==> src/rtl/fwd_hazard_unit.sv <==
// Forwarding and hazard controller for a 5-stage MIPS pipeline: EX operand and
// store-data forwarding, a one-entry writeback history, load-use stalls, event counters.
module fwd_hazard_unit #(
    parameter int ADDR_W            = 5,
    parameter int DATA_W            = 32,
    parameter int LOAD_STALL_CYCLES = 1,
    parameter int CNT_W             = 16
) (
    input  logic              clk,
    input  logic              rst_n,
    input  logic              forwarding,
    input  logic [ADDR_W-1:0] rs_id,
    input  logic [ADDR_W-1:0] rt_id,
    input  logic [ADDR_W-1:0] rs_ex,
    input  logic [ADDR_W-1:0] rt_ex,
    input  logic              mem_read_ex,
    input  logic              reg_write_ex,
    input  logic [ADDR_W-1:0] writereg_ex,
    input  logic              reg_write_exmem,
    input  logic [ADDR_W-1:0] writereg_exmem,
    input  logic              mem_write_exmem,
    input  logic [ADDR_W-1:0] rt_exmem,
    input  logic              reg_write_memwb,
    input  logic [ADDR_W-1:0] writereg_memwb,
    input  logic [DATA_W-1:0] wb_data_memwb,
    output logic [1:0]        forwardAE,
    output logic [1:0]        forwardBE,
    output logic              forwardSM,
    output logic [DATA_W-1:0] hist_data,
    output logic              stall_if,
    output logic              stall_id,
    output logic              flush_ex,
    output logic [CNT_W-1:0]  stall_count,
    output logic [CNT_W-1:0]  fwd_count
);

    typedef enum logic {IDLE, STALL} state_t;

    localparam logic [1:0] REM_INIT = 2'(LOAD_STALL_CYCLES - 1);

    state_t            state_q, state_d;
    logic [1:0]        rem_q, rem_d;
    logic              hist_valid_q, hist_valid_d;
    logic [ADDR_W-1:0] hist_reg_q, hist_reg_d;
    logic [DATA_W-1:0] hist_data_q, hist_data_d;
    logic [CNT_W-1:0]  stall_cnt_q, stall_cnt_d;
    logic [CNT_W-1:0]  fwd_cnt_q, fwd_cnt_d;

    logic [1:0] fwd_a, fwd_b;
    logic       fwd_sm;
    logic       load_hazard, interlock_hit, lu_stall, stall_raw, fwd_any;

    // Priority: EX/MEM (10) over MEM/WB (01) over history (11); r0 never forwards.
    function automatic logic [1:0] fwd_sel(
        input logic [ADDR_W-1:0] src,
        input logic              we_exmem,
        input logic [ADDR_W-1:0] dst_exmem,
        input logic              we_memwb,
        input logic [ADDR_W-1:0] dst_memwb,
        input logic              h_valid,
        input logic [ADDR_W-1:0] h_reg
    );
        logic [1:0] sel;
        sel = 2'b00;
        if (src != '0) begin
            if (we_exmem && dst_exmem == src)      sel = 2'b10;
            else if (we_memwb && dst_memwb == src) sel = 2'b01;
            else if (h_valid && h_reg == src)      sel = 2'b11;
        end
        return sel;
    endfunction

    function automatic logic id_hit(
        input logic              we,
        input logic [ADDR_W-1:0] dst,
        input logic [ADDR_W-1:0] rs,
        input logic [ADDR_W-1:0] rt
    );
        return we && (dst != '0) && ((dst == rs) || (dst == rt));
    endfunction

    always_comb begin
        fwd_a  = 2'b00;
        fwd_b  = 2'b00;
        fwd_sm = 1'b0;
        if (forwarding) begin
            fwd_a  = fwd_sel(rs_ex, reg_write_exmem, writereg_exmem,
                             reg_write_memwb, writereg_memwb, hist_valid_q, hist_reg_q);
            fwd_b  = fwd_sel(rt_ex, reg_write_exmem, writereg_exmem,
                             reg_write_memwb, writereg_memwb, hist_valid_q, hist_reg_q);
            fwd_sm = mem_write_exmem && reg_write_memwb && (writereg_memwb != '0)
                     && (writereg_memwb == rt_exmem);
        end
        interlock_hit = !forwarding && (id_hit(reg_write_ex,    writereg_ex,    rs_id, rt_id) ||
                                        id_hit(reg_write_exmem, writereg_exmem, rs_id, rt_id) ||
                                        id_hit(reg_write_memwb, writereg_memwb, rs_id, rt_id));
        load_hazard = mem_read_ex && (writereg_ex != '0)
                      && ((writereg_ex == rs_id) || (writereg_ex == rt_id));
    end

    // Load-use FSM: the detection cycle is the first bubble, STALL supplies the rest.
    always_comb begin
        state_d  = state_q;
        rem_d    = rem_q;
        lu_stall = 1'b0;
        if (!forwarding) begin
            state_d = IDLE;
            rem_d   = 2'd0;
        end else begin
            case (state_q)
                IDLE: begin
                    if (load_hazard) begin
                        lu_stall = 1'b1;
                        if (LOAD_STALL_CYCLES > 1) begin
                            state_d = STALL;
                            rem_d   = REM_INIT;
                        end
                    end
                end
                STALL: begin
                    lu_stall = 1'b1;
                    rem_d    = rem_q - 2'd1;
                    if (rem_q <= 2'd1) begin
                        state_d = IDLE;
                        rem_d   = 2'd0;
                    end
                end
                default: begin
                    state_d = IDLE;
                    rem_d   = 2'd0;
                end
            endcase
        end
    end

    always_comb begin
        stall_raw = interlock_hit || lu_stall;
        fwd_any   = (fwd_a != 2'b00) || (fwd_b != 2'b00) || fwd_sm;

        hist_valid_d = 1'b0;
        hist_reg_d   = hist_reg_q;
        hist_data_d  = hist_data_q;
        if (reg_write_memwb && writereg_memwb != '0) begin
            hist_valid_d = 1'b1;
            hist_reg_d   = writereg_memwb;
            hist_data_d  = wb_data_memwb;
        end

        stall_cnt_d = stall_cnt_q;
        if (stall_raw && stall_cnt_q != '1) stall_cnt_d = stall_cnt_q + 1'b1;
        fwd_cnt_d = fwd_cnt_q;
        if (fwd_any && fwd_cnt_q != '1) fwd_cnt_d = fwd_cnt_q + 1'b1;
    end

    always_ff @(posedge clk or negedge rst_n) begin
        if (!rst_n) begin
            state_q      <= IDLE;
            rem_q        <= 2'd0;
            hist_valid_q <= 1'b0;
            hist_reg_q   <= '0;
            hist_data_q  <= '0;
            stall_cnt_q  <= '0;
            fwd_cnt_q    <= '0;
        end else begin
            state_q      <= state_d;
            rem_q        <= rem_d;
            hist_valid_q <= hist_valid_d;
            hist_reg_q   <= hist_reg_d;
            hist_data_q  <= hist_data_d;
            stall_cnt_q  <= stall_cnt_d;
            fwd_cnt_q    <= fwd_cnt_d;
        end
    end

    // Combinational outputs are held low for as long as reset is asserted.
    always_comb begin
        forwardAE   = rst_n ? fwd_a : 2'b00;
        forwardBE   = rst_n ? fwd_b : 2'b00;
        forwardSM   = rst_n && fwd_sm;
        stall_if    = rst_n && stall_raw;
        stall_id    = rst_n && stall_raw;
        flush_ex    = rst_n && stall_raw;
        hist_data   = rst_n ? hist_data_q : '0;
        stall_count = rst_n ? stall_cnt_q : '0;
        fwd_count   = rst_n ? fwd_cnt_q : '0;
    end

endmodule

==> config.mk <==
export PLATFORM = asap7
export DESIGN_NAME = fwd_hazard_unit
export DESIGN_NICKNAME = d
export VERILOG_FILES = /design/src/rtl/fwd_hazard_unit.sv
export SDC_FILE = /design/constraint.sdc
export NUM_CORES = 1
export LEC_CHECK = 0
export ABC_AREA = 1
export BUFFER_PORTS_ARGS = -buffer_cell BUFx2_ASAP7_75t_R
export CORE_MARGIN = 1
export CORE_UTILIZATION = 40
export CORNER = BC
export CTS_CLUSTER_SIZE = 25
export DETAILED_ROUTE_END_ITERATION = 8
export GPL_ROUTABILITY_DRIVEN = 0
export PLACE_DENSITY = 0.63
export SETUP_SLACK_MARGIN = 40.0
export SLEW_MARGIN = 20
export SYNTH_ARGS = -nofsm -noshare
export SYNTH_HDL_FRONTEND = slang
export SYNTH_SLANG_ARGS = --single-unit
==> constraint.sdc <==
# times in ps, capacitances in fF
create_clock -name clk -period 233 [get_ports clk]
set_input_delay 23.3 -clock clk [delete_from_list [all_inputs] [get_ports clk]]
set_output_delay 23.3 -clock clk [all_outputs]
set_load 2 [all_outputs]
# After elaboration in Yosys (flattened, before gate mapping)
# Cells that the tools add are included.
dict set report op_classes {
  n_addsub 3
  muxes 26
  n_lt_le_gt_ge 1
  n_bitwise 1
  reduce_logical 38
  eq_ne 16
}
# cell n
set ops {}
lappend ops {{5-bit == test} 13}
lappend ops {{16-bit by 1-bit adder with 16-bit output (second input constant)} 2}
lappend ops {{16-bit two-way mux} 2}
lappend ops {{32-bit two-way mux} 1}
lappend ops {{16-bit != test (second input constant)} 2}
lappend ops {{2-bit two-way mux} 15}
lappend ops {{5-bit nonzero test} 5}
lappend ops {{1-bit logical AND} 22}
lappend ops {{1-bit logical OR} 8}
lappend ops {{1-bit two-way mux} 7}
lappend ops {{2-bit nonzero test} 2}
lappend ops {{2-bit by 1-bit less-or-equal comparator with 1-bit output (second input constant)} 1}
lappend ops {{2-bit by 1-bit != test with 1-bit output (second input constant)} 1}
lappend ops {{1-bit one-hot mux with 2 select lines} 1}
lappend ops {{2-bit by 1-bit subtractor with 2-bit output (second input constant)} 1}
lappend ops {{1-bit zero test} 1}
lappend ops {{1-bit inverter} 1}
dict set report totals {
  out_inout_bits 72
  register_bits 73
  input_bits 80
}

# Longest topological paths before layout
# Gate-level depths: netlist of run 1.
dict set report depth {
  ltp_word 11
  ltp_mapped 13
}

# Worst setup path before layout of run 1
# No wires, ideal clock.
dict set report synth_path {
  kind {reg2reg}
  startpoint {register stall_cnt_q[0]}
  endpoint {register stall_cnt_q[4]}
  slack_ps -12.3
  t_required_ps 217.9
  arrival_time_ps 230.2
  path_stages_with_launch 11
  path_buffers 1
  setup_time_ps 15.1
  cell_sequence {DFFASRHQNx1 > NOR2x1 > AND3x2 > AND4x2 > NAND2x2 > INVx2 > NAND3x2 > INVx3 > BUFx4f > OAI21x1 > NAND2x1}
}
dict set report synth_between {
  elab_chain_cells 2
  word_cells_on_any_way 3
  cone_classes {1 x add/sub; 1 x eq/ne; 1 x reduce/logical}
}
# item line_no
set synth_rtl {}
lappend synth_rtl {{from (decl)} 46} ;# logic [CNT_W-1:0] stall_cnt_q, stall_cnt_d;
lappend synth_rtl {{from (signal assigned)} 170} ;# stall_cnt_q <= stall_cnt_d;
lappend synth_rtl {{parallel branches: the longest is 2 deep, another holds 16-bit by 1-bit adder with 16-bit output} --}
# Parallel ways; which one is timed is not known.
# A chain may end at the register's enable or synchronous reset.

# Final worst setup path of run 1
dict set report layout_path {
  startpoint {register hist_reg_q[0]}
  endpoint {output port forwardAE[0]}
}
dict set report layout_between {
  elab_chain_cells 8
}
# item line_no
set layout_rtl {}
lappend layout_rtl {{from (decl)} 44} ;# logic [ADDR_W-1:0] hist_reg_q, hist_reg_d;
lappend layout_rtl {{from (signal assigned)} 168} ;# hist_reg_q <= hist_reg_d;
lappend layout_rtl {{5-bit == test} 68} ;# else if (h_valid && h_reg == src) sel = 2'b11;
lappend layout_rtl {{1-bit logical AND} 68}
lappend layout_rtl {{2-bit two-way mux} 68}
lappend layout_rtl {{2-bit two-way mux} 67} ;# else if (we_memwb && dst_memwb == src) sel = 2'b01;
lappend layout_rtl {{2-bit two-way mux} 66} ;# if (we_exmem && dst_exmem == src) sel = 2'b10;
lappend layout_rtl {{2-bit two-way mux} 65} ;# if (src != '0) begin
lappend layout_rtl {{2-bit two-way mux} 86} ;# if (forwarding) begin
lappend layout_rtl {{2-bit two-way mux} 177} ;# forwardAE = rst_n ? fwd_a : 2'b00;
lappend layout_rtl {{to (decl)} 26} ;# output logic [1:0] forwardAE,
# Every way passes these cells.

==> results of run 1 <==
==> area by class of cell <==
class / count / area share (%)
Timing Repair Buffer: 284 / 19.2
Clock buffer: 9 / 0.769
Tie cell: 73 / 2.67
Multi-Input combinational cell: 482 / 47.8
Tap cell: 108 / 2.64
Inverter: 68 / 2.71
Timing Repair inverter: 1 / 0.0732
Clock inverter: 7 / 0.976
Sequential cell: 73 / 23.2
==> through the flow <==
stage          power [mW]  TNS, ps  setup slack, ps  area [sq um]  hold slack, ps
4_1_cts              1.83    -19.1            -6.96           117           0.597
3_3_place_gp         1.43        0             5.00           106            38.1
6_report             1.85    -14.4            -6.53           119            3.26
3_5_place_dp         1.43        0             3.68           106            38.3
5_1_grt              1.92    -77.7            -17.3           119            1.34
2_1_floorplan        1.25    -99.0            -6.99          92.1            6.40
==> power by group <==
| group | switching, mW | internal, mW | total, mW |
|---|---|---|---|
| sequential | 0.0904 | 0.488 | 0.579 |
| clock | 0.210 | 0.119 | 0.329 |
| combinational | 0.479 | 0.464 | 0.943 |
| total | 0.779 | 1.07 | 1.85 |
==> layer usage <==
metal  vias to the layer above  wire (um)
M5                           0         90
M6                           0          0
M1                        2616          -
M2                        3459        746
M3                         275        912
M7                           -          0
M4                         100        129
==> worst paths after layout <==
path	from	endpoint	slack (ps)	depth (start not counted)
hold reg to reg	stall_cnt_q[15]	stall_cnt_q[15]	43	1
hold / removal	writereg_memwb[3]	hist_reg_q[3]	3	2
setup / recovery	hist_reg_q[0]	forwardAE[0]	-7	8
min in group asynchronous	rst_n	stall_cnt_q[2]	4	3
setup reg to reg	hist_reg_q[0]	fwd_cnt_q[7]	5	12
max in group asynchronous	rst_n	fwd_cnt_q[10]	193	3
==> critical path: stages, from the launching register on <==
cell and delay (ps):
DFFASRHQNx1 46, BUFx3 18, XOR2x2 23, NAND2x1 8
NOR3x1 14, INVx2 8, NAND2x1 8, AND4x1 25
BUFx3 16
==> sequential cells by signal (all words and copies together) (netlist names) <==
name	flops
hist_data_q	32
fwd_cnt_q	16
stall_cnt_q	16
hist_reg_q	5
rem_q	2
hist_valid_q	1
state_q	1
==> logic make-up after synthesis <==
kind of cell	Yosys count	share of synthesized area, %
and+or+nand+nor	304	35.6
AOI/OAI and AO/OA	99	12.1
buffers and inverters	99	6.50
xor gates and xnor gates	79	14.4
DFF	73	31.4
other	1	0.0497
==> placed cells by master, fill, tap and decap left out, types with 3 or more instances in the layout <==
cell	netlist	layout
AO21x1	39	39
OA21x2	4	4
NOR3x1	10	10
BUFx2	21	213
BUFx4	0	9
XOR2x2	59	59
NAND2x2	3	4
NAND3x1	28	14
NAND2x1	53	52
NOR2x2	12	20
BUFx3	4	54
TIEHIx1	1	73
AND3x1	8	8
NOR2x1	168	160
BUFx6f	2	13
XNOR2x2	20	20
INVx4	1	3
INVx2	3	9
NAND3x2	4	18
AND2x2	9	8
DFFASRHQNx1	73	73
INVx1	63	56
AOI21x1	29	29
OAI21x1	22	22
INVx5	0	5
==> what timing repair did <==
item,4_1_cts,5_1_grt
endpoints found under the setup margin,37,39
gates resized for setup,35,20
gates cloned,2,1
hold endpoints to repair,40,0
hold buffers,69,0
pin swaps,44,28
setup buffers,27,7
==> summary.txt, run 1 <==
Status - complete, but fails checks
Failing checks - negative setup slack
Largest buffer count on any clock path - 2
Vias in the first global route - 6272
Clock Sinks - 73
Gr usage total - 8.19%
Slew margin rel. - 61.1%
Post-Layout Cell Count - 1105
Most frequent cell after synthesis - NOR2x1
Detailed Route Iter0 Violations - 113
Vias/cell - 5.84
Worst Setup End Kind - output port
Async set or reset register ratio after synthesis - 100%
Final setup margin - -6.53 ps
Mapped Cells - 655
CTS Root Cell - BUFx4
CP Launch Type - flip-flop
ANT nets after route - 0
Vias - 6450
Top post-synthesis cells by count - NOR2x1 (168), DFFASRHQNx1 (73), INVx1 (63)
CTS buffer count - 9
Synth Flop Type - DFFASRHQNx1
Hold Vio Cnt, Final - 0
Multi-input gate area - 57.2 sq um
CP Max Fanout - 3
Drt drc - 0
Reg clk slew, reported paths - 20 ps
Worst path required time - 210 ps
Post-Route WL - 1880 um
Leak - 69.0 nW
Hold WC Path Type - input pin to flip-flop
Initial Utilization - 40.8%
Cell taking the most area after synthesis - DFFASRHQNx1
CTS tree - built
Crit path arrival time - 216 ps
Fillers - 1212
GRT M2 Usage - 18.7%
Clock Skews - 3.71 ps
Register Area - 27.7 sq um
Gr busiest metal - M2
Nets - 1072
RSZ-0062 raised after global routing - yes
Grt M3 use - 16.2%
Top-Level Pins - 152
Worst VDD drop - 5.50 mV
Avg WL per Cell - 1.70 um
Pin count of the biggest net entering global routing - 77
Post-DP HPWL - 1390 um
Final setup viols - 4
H-Tree Level Count - 3
Seq/Total Area, Yosys - 31.4%
Global Route M4 Usage - 2.52%
Cell Count Post-Placement - 983
Synth warn - 1
Worst-Skew Late Latency - 49 ps
Area delta synth->final - 35.7%
First-pass GRT wire length - 3010 um
Final design utilization - 55.4%
CP Class - flip-flop to output port
Ranking of synthesized cells by area - DFFASRHQNx1 (31%), NOR2x1 (17%), XOR2x2 (11%)
Max_cap viols - 0
Post-synth cell types - 36
Pin slew with the least headroom to its limit - 125 ps
Gr ovfl total - 0
Die width - 16.8 um
Min Tclk post-route - 240 ps
Share of cells above drive strength 1 - 45.6%
Drt pass-1 iters - 3
Synth Area per Inst - 0.134 sq um
Die Area - 284 sq um
#FFs+latches synth - 73
PwrDens - 15500 nW/um^2
Pins Over Slew Limit - 0
Fmax - 4.17 GHz
Die extent in y - 16.8 um
Synth top area share - 31.4%
Fin crit share - 103%
Core area - 216 sq um
# diodes - 0
Row count - 54
PortBufs - 151
Area of the mapped netlist - 88.1 sq um
(Power assumes the default switching activity.)
==> run 2: changes to the inputs <==
--- a/config.mk
+++ b/config.mk
@@ -14,6 +14,7 @@
 export DETAILED_ROUTE_END_ITERATION = 8
 export GPL_ROUTABILITY_DRIVEN = 0
 export PLACE_DENSITY = 0.63
+export RECOVER_POWER = 100
 export SETUP_SLACK_MARGIN = 40.0
 export SLEW_MARGIN = 20
 export SYNTH_ARGS = -nofsm -noshare
==> summary.txt, run 2 (synthesis gave the netlist of run 1 again) <==
Crit path from - hist_reg_q[0]
Slowest stage cell, crit path - DFFASRHQNx1
Hold Vio Cnt, Final - 0
Post-DP HPWL - 1390 um
Die extent in y - 16.8 um
Leak - 67.4 nW
ANT nets after route - 0
Top-Level Pins - 152
Pin slew with the least headroom to its limit - 251 ps
Slew margin rel. - 21.6%
CP Class - flip-flop to output port
Vias/cell - 5.82
Gr usage total - 8.19%
CP peak stage delay - 46 ps
CP Launch Type - flip-flop
Avg WL per Cell - 1.70 um
Nets - 1072
CP bufs+invs - 3
H-Tree Level Count - 3
R2R Setup Slk - 5 ps
Die Area - 284 sq um
Pin count of the biggest net entering global routing - 77
Clock Sinks - 73
Gr ovfl total - 0
CTS buffer count - 9
Max reg flops - 32
Share of cells above drive strength 1 - 45.2%
CP Max Fanout - 3
Worst Setup End Kind - output port
Vias - 6434
Worst path required time - 210 ps
Reg with most FFs - hist_data_q
# diodes - 0
Worst-Skew Late Latency - 49 ps
Area after DPL - 106 sq um
Initial Utilization - 40.8%
PwrDens - 15600 nW/um^2
Largest registers - hist_data_q x32, fwd_cnt_q x16, stall_cnt_q x16
Reg clk slew, reported paths - 20 ps
Largest buffer count on any clock path - 2
Fmax - 4.17 GHz
Min Tclk post-route - 240 ps
Pins Over Slew Limit - 0
Core area - 216 sq um
Die width - 16.8 um
Commonest non-fill, non-tap cell in the layout - BUFx2
Crit path arrival time - 216 ps
Failing checks - negative setup slack
First-pass GRT wire length - 3010 um
CTS Root Cell - BUFx4
Final setup margin - -6.61 ps
CTS tree - built
Post-Route WL - 1870 um
Fin crit share - 103%
M3 routed WL - 908 um
Worst r2r src - hist_reg_q[0]
Clock Skews - 3.74 ps
Crit-path cells - BUFx3 -> XOR2x2 -> NAND2x1 -> NOR3x1 -> INVx2 -> NAND2x1 -> AND4x1 -> BUFx3
Detailed Route Iter0 Violations - 128
PortBufs - 151
Max_cap viols - 0
Status - complete, but fails checks
Fin area - 119 sq um
Area delta synth->final - 34.6%
Vias in the first global route - 6272
Worst VDD drop - 5.50 mV
RSZ-0062 raised after global routing - yes
Final setup viols - 4
Hold WC Path Type - input pin to asynchronous set/reset pin
Commonest cells after routing, fill and taps aside - BUFx2 (229), NOR2x1 (160), DFFASRHQNx1 (73), TIEHIx1 (73), XOR2x2 (59)
Drt drc - 0
M2 WL - 742 um
Drt pass-1 iters - 3
CP top delay family - simple AND/OR/NAND/NOR gates
M4 routed WL - 134 um
Pre-CTS WS - 3.68 ps
Row count - 54
-- run 2: area by class of cell --
type / instances / area [sq um]
Fill cell: 1225 / 97.1
Timing Repair inverter: 1 / 0.0875
Inverter: 68 / 3.21
Tie cell: 73 / 3.19
Multi-Input combinational cell: 482 / 57.0
Timing Repair Buffer: 284 / 22.2
Clock inverter: 7 / 1.17
Clock buffer: 9 / 0.919
Tap cell: 108 / 3.15
Sequential cell: 73 / 27.7
-- run 2: worst paths after layout --
kind                       depth (start not counted)              end
max                                                8     forwardAE[0]
min                                                3   stall_cnt_q[2]
max reg2reg                                       12     fwd_cnt_q[7]
min reg2reg                                        1  stall_cnt_q[15]
max in group asynchronous                          3    fwd_cnt_q[10]
min in group clk                                   2    hist_reg_q[3]
-- run 2: where the power goes --
| group | internal, mW | switching, mW |
|---|---|---|
| Clock | 0.119 | 0.211 |
| Combinational | 0.459 | 0.478 |
| Sequential | 0.488 | 0.0900 |
| Total | 1.07 | 0.778 |
-- run 2: per-layer routing --
layer / GRT usage [%] / vias up / part of all wire [%]
M7: 0 / - / 0
M6: 0 / 0 / 0
M5: 2.54 / 0 / 4.7
M4: 2.52 / 98 / 7.2
M3: 16.2 / 264 / 48
M2: 18.7 / 3455 / 40
M1: - / 2617 / -
-- run 2: what timing repair did --
action	4_1_cts	5_1_grt
gates cloned	2	1
hold buffers	69	0
resized for setup	35	20
endpoints found under the hold margin	40	0
pin swaps	44	28
endpoints found under the setup margin	37	39
setup buffers	27	7
-- run 2: stage by stage --
stage / util [%] / hold slack [ps] / total power, mW / setup TNS [ps] / std cells
floorplan: - / 6.40 / 1.25 / -99.0 / 727
global placement: 49.1 / 38.1 / 1.43 / 0 / 983
detailed placement: 49.1 / 38.3 / 1.43 / 0 / 983
CTS: 54.2 / 0.597 / 1.83 / -19.1 / 1097
global route: 55.0 / 1.34 / 1.92 / -74.0 / 1105
finish: 55.0 / 3.23 / 1.85 / -15.8 / 1105
-- run 2: tightest hold or removal path, delay by kind of cell --
family | cells | cell delay [ps]
buffers and inverters | 3 | 52
==> run 3: changes to the inputs <==
==> constraint.sdc (replaced) <==
# times in ps, capacitances in fF
create_clock -name clk -period 233 [get_ports clk]
set_input_delay 23.3 -clock clk [delete_from_list [all_inputs] [get_ports clk]]
set_output_delay 23.3 -clock clk [all_outputs]
set_load 0.5 [all_outputs]
==> summary.txt, run 3 (synthesis gave the netlist of run 1 again) <==
TNS Setup - -8.73 ps
Initial Utilization - 40.8%
Worst-case reg-to-reg path depth - 11
Drt pass-1 iters - 2
RR Endpoint - fwd_cnt_q[11]
Drt drc - 0
H-Tree Level Count - 3
Die Area - 284 sq um
Pre-CTS WS - 2.82 ps
Detailed Route Iter0 Violations - 99
CP Class - flip-flop to output port
Worst-Skew Late Latency - 49 ps
Status - complete, but fails checks
Area after DPL - 106 sq um
Leak - 67.5 nW
Pins Over Slew Limit - 0
Fmax - 4.23 GHz
Post-Route WL - 1850 um
Pin count of the biggest net entering global routing - 77
Gate power share - 50.0%
Avg WL per Cell - 1.67 um
PwrDens - 15300 nW/um^2
CP Max Fanout - 2
CP top delay family - simple AND/OR/NAND/NOR gates
Nets - 1078
Worst VDD drop - 4.62 mV
Reg clk slew, reported paths - 20 ps
Max_cap viols - 0
Commonest non-fill, non-tap cell in the layout - BUFx2
Post-DP HPWL - 1390 um
# diodes - 0
Hold slack - -1.70 ps
Clock Skews - 3.50 ps
Final setup margin - -3.63 ps
Gr usage total - 8.09%
Worst path required time - 210 ps
Clock Sinks - 73
Crit path arrival time - 213 ps
Vias - 6547
Hold Vio Cnt, Final - 1
Largest registers - hist_data_q x32, fwd_cnt_q x16, stall_cnt_q x16
Crit-path cells - BUFx3 -> XOR2x2 -> NAND3x1 -> NOR2x1 -> INVx2 -> OAI21x1 -> NAND2x1 -> NOR2x1 -> BUFx3
Commonest cells after routing, fill and taps aside - BUFx2 (225), NOR2x1 (160), DFFASRHQNx1 (73), TIEHIx1 (73), INVx1 (60)
Die width - 16.8 um
R2R Setup Slk - -0.9 ps
Gr ovfl total - 0
Share of cells above drive strength 1 - 45.0%
Top-Level Pins - 152
CTS Root Cell - BUFx4
Vias in the first global route - 6332
Min Tclk post-route - 237 ps
Vias/cell - 5.89
Slowest stage cell, crit path - DFFASRHQNx1
Pin slew with the least headroom to its limit - 254 ps
Clock power frac - 17.9%
PortBufs - 151
Core area - 216 sq um
Area delta synth->final - 34.5%
Hold WC Path Type - input pin to asynchronous set/reset pin
Failing checks - negative hold slack, negative setup slack
Net Sw Frac - 41.1%
Final setup viols - 5
Slew margin rel. - 20.8%
RSZ-0062 raised after global routing - yes
First-pass GRT wire length - 2980 um
Largest buffer count on any clock path - 2
Worst Setup End Kind - output port
CP Launch Type - flip-flop
Worst r2r src - hist_reg_q[2]
CP peak stage delay - 45 ps
CTS tree - built
Max reg flops - 32
CTS buffer count - 9
Flop pwr share - 32.1%
Row count - 54
ANT nets after route - 0
CP bufs+invs - 3
Fin area - 118 sq um
Fin crit share - 102%
P_int - 1.07 mW
Die extent in y - 16.8 um
Reg with most FFs - hist_data_q
NetSw - 0.743 mW
run 3: changes by cell type in the layout (fill, tap and decap cells not counted), moves of 3 or more:
cell,change
NAND3x2,-4
BUFx3,+10
BUFx2,-4
NAND3x1,+4
INVx5,-3
run 3: tightest hold or removal path, cell delays in order:
cell	delay [ps]
BUFx2	10
BUFx2	13
BUFx6f	20
run 3: worst max-delay path by stage:
stage                              from           end  slack, ps  depth (start not counted)
after global placement     fwd_cnt_q[3]  fwd_cnt_q[2]          5                          9
after floorplan            fwd_cnt_q[0]  fwd_cnt_q[6]         -7                         10
after global routing      hist_reg_q[0]  forwardAE[0]        -14                          8
final                     hist_reg_q[3]  forwardBE[1]         -4                          9
after detailed placement   fwd_cnt_q[3]  fwd_cnt_q[7]          3                          9
after CTS                 hist_reg_q[0]  forwardAE[0]         -6                          8
run 3: layout make-up:
cell class | instances | area, sq um
fill | 1191 | 97.3
clock buffer | 9 | 0.919
inverter | 68 | 3.12
timing repair inverter | 1 | 0.0875
tie | 73 | 3.19
clock inverter | 7 | 1.14
sequential | 73 | 27.7
tap | 108 | 3.15
timing repair buffer | 290 | 22.7
multi-input combinational | 482 | 56.4
run 3: power groups by stage:
stage          Sequential, mW  Clock (mW)  Combinational [mW]
6_report                0.580       0.323               0.904
5_1_grt                 0.587       0.344               0.947
4_1_cts                 0.581       0.331               0.890
3_5_place_dp            0.593           0               0.814
3_3_place_gp            0.591           0               0.811
2_1_floorplan           0.600           0               0.623
run 3: repair_timing:
| item | CTS | global route |
|---|---|---|
| endpoints found under the hold margin | 50 | 0 |
| setup buffers | 30 | 9 |
| resized for setup | 30 | 16 |
| setup endpoints to repair | 38 | 38 |
| pin swaps | 47 | 37 |
| hold buffers | 70 | 0 |
| gates cloned | 2 | 0 |
run 3: metal layers:
| layer | share of wire [%] | routed length, um | vias up | global-route usage [%] |
|---|---|---|---|---|
| M1 | - | - | 2632 | - |
| M2 | 40 | 732 | 3523 | 18.2 |
| M3 | 48 | 889 | 288 | 16.1 |
| M4 | 7.5 | 139 | 104 | 2.63 |
| M5 | 4.8 | 89 | 0 | 2.58 |
| M6 | 0 | 0 | 0 | 0 |
| M7 | 0 | 0 | - | 0 |
run 3: per-stage QoR:
step | total power, mW | util, % | instances
2_1_floorplan | 1.22 | - | 727
3_3_place_gp | 1.40 | 49.1 | 984
3_5_place_dp | 1.41 | 49.1 | 984
4_1_cts | 1.80 | 54.2 | 1102
5_1_grt | 1.88 | 54.9 | 1111
6_report | 1.81 | 54.9 | 1111
